### src/rtl/n8md_pkg.sv
// Shared types and defaults for the bit-serial decrementer.
package n8md_pkg;

    typedef enum logic [1:0] {
        IDLE  = 2'd0,
        SHIFT = 2'd1,
        DONE  = 2'd2
    } n8md_state_t;

    localparam int N_DEFAULT = 8;

endpackage

### src/rtl/n8md_serial_decrementer_hs_cell.sv
// 1-bit half-subtractor: difference and borrow-out of a - bi.
module hs_cell (
    input  logic a,
    input  logic bi,
    output logic d,
    output logic bo
);

    assign d  = a ^ bi;
    assign bo = ~a & bi;

endmodule

### src/rtl/n8md_serial_decrementer.sv
// Bit-serial N-bit decrementer: result = aa - ci (mod 2^N), one bit per clock, LSB first.
module n8md_serial_decrementer
    import n8md_pkg::*;
#(
    parameter int N = N_DEFAULT
) (
    input  logic         clk,
    input  logic         rst,
    input  logic         start,
    input  logic [N-1:0] aa,
    input  logic         ci,
    output logic         busy,
    output logic         done,
    output logic [N-1:0] result,
    output logic         bo
);

    localparam int CNT_W = $clog2(N);

    n8md_state_t      state_r;
    logic [N-1:0]     sr_r;
    logic             borrow_r;
    logic [CNT_W-1:0] cnt_r;
    logic             busy_r;
    logic             done_r;
    logic [N-1:0]     result_r;
    logic             bo_r;

    logic             d_s;
    logic             bo_s;

    hs_cell u_hs_cell (
        .a  (sr_r[0]),
        .bi (borrow_r),
        .d  (d_s),
        .bo (bo_s)
    );

    // FSM, shift register, borrow flop, counter and output registers
    always_ff @(posedge clk) begin
        if (!rst) begin
            state_r  <= IDLE;
            sr_r     <= {N{1'b0}};
            borrow_r <= 1'b0;
            cnt_r    <= {CNT_W{1'b0}};
            busy_r   <= 1'b0;
            done_r   <= 1'b0;
            result_r <= {N{1'b0}};
            bo_r     <= 1'b0;
        end else begin
            case (state_r)
                IDLE, DONE: begin
                    // DONE accepts start exactly like IDLE for back-to-back operation
                    done_r <= 1'b0;
                    if (start) begin
                        sr_r     <= aa;
                        borrow_r <= ci;
                        cnt_r    <= {CNT_W{1'b0}};
                        busy_r   <= 1'b1;
                        state_r  <= SHIFT;
                    end else begin
                        busy_r  <= 1'b0;
                        state_r <= IDLE;
                    end
                end
                SHIFT: begin
                    sr_r     <= {d_s, sr_r[N-1:1]};
                    borrow_r <= bo_s;
                    cnt_r    <= cnt_r + {{(CNT_W-1){1'b0}}, 1'b1};
                    if (cnt_r == CNT_W'(N - 1)) begin
                        result_r <= {d_s, sr_r[N-1:1]};
                        bo_r     <= bo_s;
                        busy_r   <= 1'b0;
                        done_r   <= 1'b1;
                        state_r  <= DONE;
                    end else begin
                        busy_r  <= 1'b1;
                        state_r <= SHIFT;
                    end
                end
                default: begin
                    busy_r  <= 1'b0;
                    done_r  <= 1'b0;
                    state_r <= IDLE;
                end
            endcase
        end
    end

    assign busy   = busy_r;
    assign done   = done_r;
    assign result = result_r;
    assign bo     = bo_r;

endmodule

### config.mk
export PLATFORM = ihp-sg13g2
export DESIGN_NAME = n8md_serial_decrementer
export DESIGN_NICKNAME = d
export VERILOG_FILES = /design/src/rtl/n8md_pkg.sv /design/src/rtl/n8md_serial_decrementer_hs_cell.sv /design/src/rtl/n8md_serial_decrementer.sv
export SDC_FILE = /design/constraint.sdc
export NUM_CORES = 1
export LEC_CHECK = 0
export BUFFER_PORTS_ARGS = -buffer_cell sg13g2_buf_1
export CAP_MARGIN = 20
export CORE_MARGIN = 20
export CORE_UTILIZATION = 35
export CTS_BUF_LIST = sg13g2_buf_16
export CTS_CLUSTER_SIZE = 7
export DETAILED_ROUTE_END_ITERATION = 10
export PLACE_DENSITY = 0.53
export SLEW_MARGIN = 40
export SYNTH_ARGS = -nofsm -noshare
export SYNTH_HDL_FRONTEND = slang
export SYNTH_SLANG_ARGS = --single-unit
export TNS_END_PERCENT = 10
### constraint.sdc
create_clock -name clk -period 0.8 [get_ports clk]
set_input_delay 0.04 -clock clk [delete_from_list [all_inputs] [get_ports clk]]
set_output_delay 0.04 -clock clk [all_outputs]
set_load 0.02 [all_outputs]
-- Yosys cells after proc, flatten, opt, wreduce, memory -nomap -nowiden
Index checks and enable logic that the tools add are counted.
- input bits: 12
- bits in registers: 25
- reduce and logical (&&, ||, !) cells: 6
- add/sub/neg operators: 1
- equality and inequality tests: 4
- bitwise gates (word level): 3
- multiplexer cells: 12
- operators by type and width (operator ; number):
    case mux 8 bit (2 select lines) ; 1
    2-to-1 mux 8 bit ; 1
    case mux 3 bit (2 select lines) ; 1
    AND reduction 2 bit ; 3
    2-to-1 mux 1 bit ; 4
    case mux 1 bit (2 select lines) ; 2
    case mux 2 bit (2 select lines) ; 1
    adder 3 x 1 -> 3 bit, second input constant ; 1
    == test 3 bit, second input constant ; 1
    2-to-1 mux 3 bit ; 1
    == test 2 x 1 -> 1 bit, second input constant ; 1
    == test 2 bit, second input constant ; 1
    zero test 2 bit ; 1
    2-to-1 mux 2 bit ; 1
    != test 2 bit, second input constant ; 1
    nonzero test 2 bit ; 1
    OR reduction 2 bit ; 1
    AND 1 bit ; 1
    NOT 1 bit ; 1
    XOR 1 bit ; 1

-- Longest topological paths before layout
Gate-level depths: netlist (run 1).
- depth in word-level cells: 4
- mapped depth: 5

-- Hierarchy
A second synthesis (run 1) with hierarchy kept.
- cells, all modules: 121
- area, all modules: 2093.8 sq um
- modules (own cells, without submodules) (module ; cells each ; instances ; area each (sq um)):
    n8md_serial_decrementer ; 119 ; 1 ; 2070.2
    hs_cell ; 2 ; 1 ; 23.6

-- Worst setup path before layout (run 1)
Ideal clock, no wire load.
- path kind: reg2reg
- start: reg state_r[0]
- end: reg result_r[2], in the netlist result[2]
- slack: -0.014 ns
- data required time: 0.676 ns
- stages on the path, launching flop included: 5
- buffers on the path: 1
- data arrival time: 0.690 ns
- path through: dfrbpq_1 > nor2b_2 > buf_8 > nand3_1 > a21oi_1
- longest elaborated chain between the ends: 2
- RTL lines (item ; line ; text):
    from (decl) ; n8md_serial_decrementer.sv:20 ; n8md_state_t state_r;
    from (signal assigned) ; n8md_serial_decrementer.sv:42 ; state_r <= IDLE;
    from (signal assigned) ; n8md_serial_decrementer.sv:60 ; state_r <= SHIFT;
    from (signal assigned) ; n8md_serial_decrementer.sv:63 ; state_r <= IDLE;
    == test 2 x 1 -> 1 bit ; n8md_serial_decrementer.sv:51 ; case (state_r)
    AND reduction 2 bit (no source line) ; n/a ;
    to (signal assigned) ; n8md_serial_decrementer.sv:48 ; result_r <= {N{1'b0}};
    to (signal assigned) ; n8md_serial_decrementer.sv:71 ; result_r <= {d_s, sr_r[N-1:1]};
    to (decl) ; n8md_serial_decrementer.sv:26 ; logic [N-1:0] result_r;
Every way passes these cells.
A chain may end at the register's enable or synchronous reset.

-- Final worst setup path (run 1)
- start: reg state_r[0]
- end: reg result_r[7], in the netlist result[7]
The elaborated chain is that of the path after synthesis.

==> results of run 1 <==
-- timing repair --
action	in CTS	in global routing
endpoints found under the hold margin	0	0
pin swaps	0	7
setup endpoints to repair	1	15
setup buffers	0	3
resized for setup	1	5
-- cell usage after synthesis --
master	count	area share, %
dfrbpq_1	24	53
a21oi_1	23	9.4
o21ai_1	17	7.0
inv_1	16	3.9
nand3_1	13	5.3
mux2_1	7	5.7
nor2b_1	4	1.6
buf_2	3	1.2
buf_4	3	2.0
buf_8	3	3.2
nand2_1	3	0.98
a22oi_1	2	0.98
nand2b_1	2	0.82
nor2_1	2	0.65
nor3_1	2	0.82
and3_1	1	0.57
nand2b_2	1	0.65
nor2b_2	1	0.57
or3_1	1	0.57
tiehi	1	0.33
xor2_1	1	0.65
-- layout make-up --
| class | count | area (µm²) |
|---|---|---|
| Fill cell | 380 | 3130 |
| Sequential cell | 24 | 1180 |
| Multi-Input combinational cell | 80 | 813 |
| Timing Repair Buffer | 43 | 363 |
| Clock buffer | 5 | 227 |
| Tie cell | 24 | 174 |
| Inverter | 16 | 87.1 |
| Clock inverter | 3 | 16.3 |
-- registers in the layout (all words and copies together) (netlist names) --
signal	cells
done	1
result	8
bo	1
state_r	2
sr_r	8
cnt_r	3
borrow_r	1
-- per-layer routing --
| metal | vias to the layer above | share of wire [%] | GRT usage, % | wire length [µm] |
|---|---|---|---|---|
| Metal5 | - | 0 | 0 | 0 |
| Metal4 | 0 | 1.3 | 0 | 52 |
| Metal3 | 19 | 45 | 6.50 | 1820 |
| Metal2 | 446 | 54 | 10.2 | 2160 |
| Metal1 | 568 | - | - | - |
-- placed cells by master, fill, tap and decap left out, drive strengths merged --
cell	n
a21oi	23
a22oi	2
and3	1
buf	48
dfrbpq	24
inv	19
mux2	7
nand2	3
nand2b	3
nand3	13
nor2	2
nor2b	5
nor3	2
o21ai	17
or3	1
tiehi	24
xor2	1
-- final timing paths --
kind / to / start / depth (start not counted)
max: result[7] / state_r[0] / 4
min: sr_r[7] / aa[7] / 3
max reg2reg: result[7] / state_r[0] / 4
min reg2reg: done / done / 2
-- power breakdown --
group | internal, mW | switching (mW) | total [mW]
combinational | 0.101 | 0.122 | 0.223
clock | 0.921 | 0.370 | 1.29
sequential | 1.69 | 0.0276 | 1.72
-- stage by stage --
stage	std cells	worst slack [ns]	hold slack, ns	setup TNS, ns
floorplan	153	0.0408	0.182	0
global placement	184	0.0204	0.255	0
detailed placement	184	0.00908	0.276	0
CTS	192	0.00260	0.134	0
global route	195	-0.0378	0.165	-0.214
finish	195	0.0145	0.143	0
-- critical path, delay by kind of cell (launching register included) --
family                 cells  cell delay, ns
flip-flops                 1            0.20
buffers and inverters      1            0.13
AND/OR/NAND/NOR            2            0.25
AO/OA/AOI/OAI              1            0.07
-- cell families after synthesis --
logic type / count (synthesis)
AND/OR/NAND/NOR: 30
XOR/XNOR: 1
other: 1
flip-flops: 24
multiplexers: 7
AO/OA/AOI/OAI: 42
buffers and inverters: 25
==> flow_summary.toml, run 1 <==
[status]
outcome = "completed"

[worst_setup_path]
slowest_delay_ns = 0.20
critPathArrivalTime_ns = 0.78
crit_slowest_cell = "dfrbpq_2"
required_ns = 0.80
crit_type = "flip-flop to flip-flop"
cp_max_fo = 8
cp-end-kind = "flip-flop"
crit_path_start_kind = "flip-flop"
r2r_slack_ns = 0.01
path_cells = "nor2b_2 > buf_4 > a21oi_1 > nor3_1"

[logic_synthesis]
ys_types = 21
syn_area_um2 = 2220
synth_seq_area_share_pct = 53.0
synth_comb_area_leader = "compound AO/OA/AOI/OAI gates"
synthXorXnorAreaFrac_pct = 0.655
avgSynthCellArea_um2 = 17.1
synth-compound-area-share_pct = 17.3
syn_inst = 130
ys_warn_count = 1
synth-seq-cells = 24
yosys-mux-area-fraction_pct = 5.73
yosys.area_share.simple_pct = 12.6

[timing]
fin_skew_ns = 0.00229
final-hold-violation-count = 0
rsz0062_at_grt = "true"
drv_fanout = 0
finalCriticalPeriod_ns = 0.785
slew_headroom_pct = 93.6
fmax_mhz = 1270
report.final.setup_viol = 0
worst_pin_slew_ns = 0.161
slew_violations = 0
fin_crit_sh_pct = 98.2

[placement]
gp_congestion = 0.485
dp_hpwl_mm = 3.23
dpl-instance-area_um2 = 2580
portBuffers = 22

[floorplan]
start_util_pct = 37.0
core-area_um2 = 5990
placement_rows = 20
tapCellCount = 0
fp.dieW_um = 120
pin_count = 23
die_y_um = 120
dieArea_um2 = 14300

[clocking]
clock_tree.buffer_depth = 2
numCtsBuffers = 5
clk_latency_ns = 0.13
clkSinkCount = 24
cts-root-buf = "buf_16"
hold_buffers = 0
cts.clk_slew.worst_paths_ns = 0.02
cts.htree.levels = 2
cts_tree = "done"

[pwr]
p_leak_nw = 206
p_per_area_nw_per_um2 = 1130
irDropWorstVdd_uv = 12200
finalPower_mw = 3.23

[grt]
grt_start_max_net_pins = 9
overflow = 0
grt_pass1_wl_mm = 6.29
antenna_found_initial = 0
grt_use_total_pct = 4.07
grt_pass1_vias = 1048

[routing]
viasPerCell = 5.30
drtIter0Drc = 42
wirelength_mm = 4.04
vias = 1033
routedWlPerCell_um = 20.7
firstDrtPassIters = 4
ant_nets = 0
drc = 0

[cells_and_area]
area_growth_pct = 29.1
fin_nets = 206
stdcell_area_um2 = 2860
layout-drive-gt1-share_pct = 11.8
post-route-util_pct = 47.8
n_antenna_cell = 0

[flow_run]
maxCapViolCount = 0

[worst_hold_path]
hold_class = "input pin to flip-flop"
Power figures use the tool's default switching activity.
==> run 2, diff against run 1 <==
Settings changed: BUFFER_PORTS_ARGS -buffer_cell sg13g2_buf_1 to -buffer_cell sg13g2_buf_2.
==> flow_summary.toml, run 2 (synthesized netlist as in run 1, its figures left out) <==
[status]
outcome = "completed"

[placement]
gp_congestion = 0.483
portBuffers = 22
dp.cells = 185
dp_hpwl_mm = 3.17

[clocking]
post-cts-setup-buffers = 0
clkSinkCount = 24
clk_latency_ns = 0.13
cts.htree.levels = 2
clock_tree.buffer_depth = 2
numCtsBuffers = 5
cts.clk_slew.worst_paths_ns = 0.02
cts_tree = "done"
cts-root-buf = "buf_16"

[worst_setup_path]
crit_family = "simple AND/OR/NAND/NOR gates"
path_cells = "nor2b_2 > buf_2 > nand3_1 > a21oi_1"
cp_max_fo = 5
crit_buf_inv = 1
required_ns = 0.81
crit_path_start_kind = "flip-flop"
crit_slowest_cell = "dfrbpq_2"
r2r-start = "state_r[0]"
rr_endpoint = "result[2]"
cp-end-kind = "flip-flop"
r2r_cells = 4
r2r_slack_ns = 0.03
crit_type = "flip-flop to flip-flop"
critPathArrivalTime_ns = 0.78
slowest_delay_ns = 0.21

[routing]
route.metal4.wl_um = 7
viasPerCell = 5.17
highest-signal-layer = "Metal4"
drtIter0Drc = 45
routedWlPerCell_um = 20.4
firstDrtPassIters = 4
drc = 0
wirelength_mm = 3.94
vias = 998
ant_nets = 0
wl_metal3_mm = 1.77
wl_metal2_mm = 2.17

[grt]
antenna_found_initial = 0
grt_pass1_wl_mm = 6.51
grt_start_max_net_pins = 9
grt_pass1_vias = 1055
overflow = 0
grt_use_total_pct = 4.20

[timing]
fin_skew_ns = 0.00132
setup_tns_ns = 0
finalCriticalPeriod_ns = 0.774
slew_violations = 0
fmax_mhz = 1290
worst_pin_slew_ns = 0.171
drv_fanout = 0
slew_headroom_pct = 93.2
rsz0062_at_grt = "true"
fin_crit_sh_pct = 96.8
report.final.setup_viol = 0
final-hold-violation-count = 0

[floorplan]
placement_rows = 20
die_y_um = 120
core-area_um2 = 5990
tapCellCount = 0
pin_count = 23
start_util_pct = 37.0
fp.dieW_um = 120
dieArea_um2 = 14300

[pwr]
irDropWorstVdd_uv = 7610
finalPower_mw = 3.24
p_per_area_nw_per_um2 = 1110
p_leak_nw = 205

[worst_hold_path]
hold_start = "rst"
hold_depth = 3
min_to = "sr_r[0]"
hold_class = "input pin to flip-flop"

[cells_and_area]
area_growth_pct = 32.0
mostFrequentLayoutCell = "buf_2"
fin_nets = 204
layout-drive-gt1-share_pct = 25.4
final_cell_mix = "buf_2 (28), tiehi (24), a21oi_1 (22), dfrbpq_1 (21), inv_1 (19)"
fin_cells = 193
n_antenna_cell = 0

[flow_run]
maxCapViolCount = 0
## run 2: cell types whose count changed in the layout (fill, tap and decap cells not counted)
cell,delta
buf_1,-25
and3_1,-1
and3_2,+1
a21oi_1,-1
nor2_2,+1
nor2_1,-1
a21oi_2,+1
buf_8,+2
buf_2,+21
## run 2: worst max path at each step
stage / cells past startpoint / startpoint / slack, ns / end
detailed placement: 4 / state_r[0] / -0.01 / sr_r[3]
global placement: 4 / state_r[0] / 0.02 / sr_r[4]
floorplan: 4 / state_r[0] / 0.04 / result[2]
CTS: 4 / state_r[1] / 0.002 / sr_r[3]
finish: 4 / state_r[0] / 0.03 / result[2]
global route: 4 / state_r[0] / -0.04 / result[2]
## run 2: where the power goes
group | switching, mW | internal, mW | total (mW)
clock network | 0.365 | 0.921 | 1.29
logic | 0.120 | 0.116 | 0.237
registers | 0.0277 | 1.69 | 1.72
total | 0.513 | 2.73 | 3.24
## run 2: per-stage QoR
stage / hold WS, ns / worst slack (ns) / cell area, µm² / utilization, %
2_1_floorplan: 0.182 / 0.0408 / 2390 / -
3_3_place_gp: 0.212 / 0.0239 / 2630 / 43.9
3_5_place_dp: 0.213 / -0.00987 / 2630 / 43.9
4_1_cts: 0.0677 / 0.00181 / 2880 / 48.1
5_1_grt: 0.0782 / -0.0396 / 2930 / 48.9
6_report: 0.0788 / 0.0259 / 2930 / 48.9
## run 2: routing by layer
metal,vias to the layer above,GRT usage [%]
Metal2,434,10.7
Metal4,0,0
Metal5,-,0
Metal3,2,6.63
Metal1,562,-
## run 2: area by class of cell
cell class | instances | area, µm²
fill | 373 | 3060
timing repair buffer | 41 | 419
clock buffer | 5 | 227
multi-input combinational | 80 | 822
tie | 24 | 174
inverter | 16 | 87.1
clock inverter | 3 | 16.3
sequential | 24 | 1180
## run 2: worst reg2reg max path, delay by kind of cell, from the launching register on
kind,cells,stage delay [ns]
compound gates,1,0.07
flops,1,0.21
simple gates,2,0.25
buf+inv,1,0.12
## run 2: what timing repair did
action,4_1_cts,5_1_grt
pin swaps,0,4
hold buffers,0,0
gates resized for setup,1,13
endpoints found under the setup margin,2,18
hold endpoints to repair,0,0
==> run 3, diff against run 2 <==
Settings changed: PLACE_DENSITY 0.53 to unset, PLACE_DENSITY_LB_ADDON set to 0.2.
==> flow_summary.toml, run 3 (synthesized netlist as in run 1, its figures left out) <==
[routing]
drtIter0Drc = 41
drc = 0
ant_nets = 0
routedWlPerCell_um = 20.7
vias = 1011
wl_metal2_mm = 2.41
route.metal4.wl_um = 41
wirelength_mm = 4.09
viasPerCell = 5.13
wl_metal3_mm = 1.64
firstDrtPassIters = 4

[status]
violations = "setup timing"
outcome = "finished with violations"

[floorplan]
die_y_um = 120
pin_count = 23
tapCellCount = 0
fp.dieW_um = 120
placement_rows = 20
dieArea_um2 = 14300
core-area_um2 = 5990
start_util_pct = 37.0

[grt]
grt_pass1_vias = 1092
grt_pass1_wl_mm = 6.42
antenna_found_initial = 0
grt_start_max_net_pins = 9
grt_use_total_pct = 4.15
overflow = 0

[worst_setup_path]
crit_slowest_cell = "dfrbpq_2"
path_cells = "nand2b_2 > buf_8 > buf_1 > or3_1 > a21oi_2"
crit_path_start_kind = "flip-flop"
r2r_cells = 5
slowest_delay_ns = 0.18
required_ns = 0.81
critPathArrivalTime_ns = 0.81
path_depth = 5
cp_max_fo = 7
cp-end-kind = "flip-flop"
crit_family = "simple AND/OR/NAND/NOR gates"
crit_buf_inv = 2
crit_type = "flip-flop to flip-flop"

[timing]
finalCriticalPeriod_ns = 0.800
drv_fanout = 0
report.final.setup_viol = 1
worst_pin_slew_ns = 0.156
rsz0062_at_grt = "true"
final-hold-violation-count = 0
slew_headroom_pct = 93.8
slew_violations = 0
fin_crit_sh_pct = 100
fin_skew_ns = 0.000684
setup_ws_ns = -0.000229
fmax_mhz = 1250
setup_tns_ns = -0.000229

[pwr]
p_per_area_nw_per_um2 = 1090
p_leak_nw = 203
irDropWorstVdd_uv = 6690

[worst_hold_path]
hold_class = "input pin to flip-flop"
hold_depth = 3

[cells_and_area]
fillers = 358
n_antenna_cell = 0
stdcell_area_um2 = 3020
area_growth_pct = 36.0
mostFrequentLayoutCell = "buf_2"
final_cell_mix = "buf_2 (27), tiehi (24), dfrbpq_1 (22), a21oi_1 (21), inv_1 (19)"
layout-drive-gt1-share_pct = 24.9
fin_nets = 208

[placement]
dp_hpwl_mm = 3.13
dpl-instance-area_um2 = 2640
portBuffers = 22
gp_congestion = 0.483

[clocking]
cts.clk_slew.worst_paths_ns = 0.02
cts_tree = "done"
numCtsBuffers = 5
hold_buffers = 0
clk_latency_ns = 0.13
clkSinkCount = 24
clock_tree.buffer_depth = 2
cts-root-buf = "buf_16"
cts.htree.levels = 2

[flow_run]
maxCapViolCount = 0
==> run 3: layer usage <==
metal / up-vias / share of wire (%) / track usage, %
Metal5: - / 0 / 0
Metal1: 568 / - / -
Metal4: 0 / 1.0 / 0
Metal3: 9 / 40 / 6.20
Metal2: 434 / 59 / 11.0
==> run 3: worst min-delay path, stage by stage <==
cell and delay [ns]:
buf_2 0.08, o21ai_1 0.05, a21oi_1 0.03
==> run 3: layout make-up <==
type                            count  area (µm²)  area share [%]
Sequential cell                    24        1180            39.1
Multi-Input combinational cell     80         827            27.4
Timing Repair Buffer               45         504            16.7
Clock buffer                        5         227            7.52
Tie cell                           24         174            5.78
Inverter                           16        87.1            2.89
Clock inverter                      3        16.3           0.542
==> run 3: metrics by stage <==
stage / setup slack, ns / hold WS (ns) / instances / util, % / power [mW]
after floorplan: 0.0408 / 0.182 / 153 / - / 1.88
after global placement: -0.000399 / 0.237 / 185 / 44.1 / 1.95
after detailed placement: -0.0422 / 0.241 / 185 / 44.1 / 1.96
after CTS: -0.000629 / 0.0950 / 193 / 48.2 / 3.26
after global routing: -0.0341 / 0.104 / 197 / 50.4 / 3.37
final: -0.000229 / 0.100 / 197 / 50.4 / 3.28
==> run 3: where the power goes <==
group	total, mW	internal [mW]	switching, mW
logic	0.270	0.140	0.129
registers	1.72	1.69	0.0275
clock network	1.29	0.921	0.366
==> run 3: path summary, 6_finish.rpt <==
| kind | end | slack (ns) | start |
|---|---|---|---|
| setup / recovery | cnt_r[2] | -0.0002 | state_r[1] |
| hold reg to reg | done | 0.29 | done |
| hold / removal | sr_r[4] | 0.1 | rst |
| setup reg to reg | cnt_r[2] | -0.0002 | state_r[1] |
==> run 3: timing repair <==
action | in CTS | in global routing
setup endpoints to repair | 7 | 19
resized for setup | 2 | 16
pin swaps | 0 | 3
setup buffers | 0 | 4
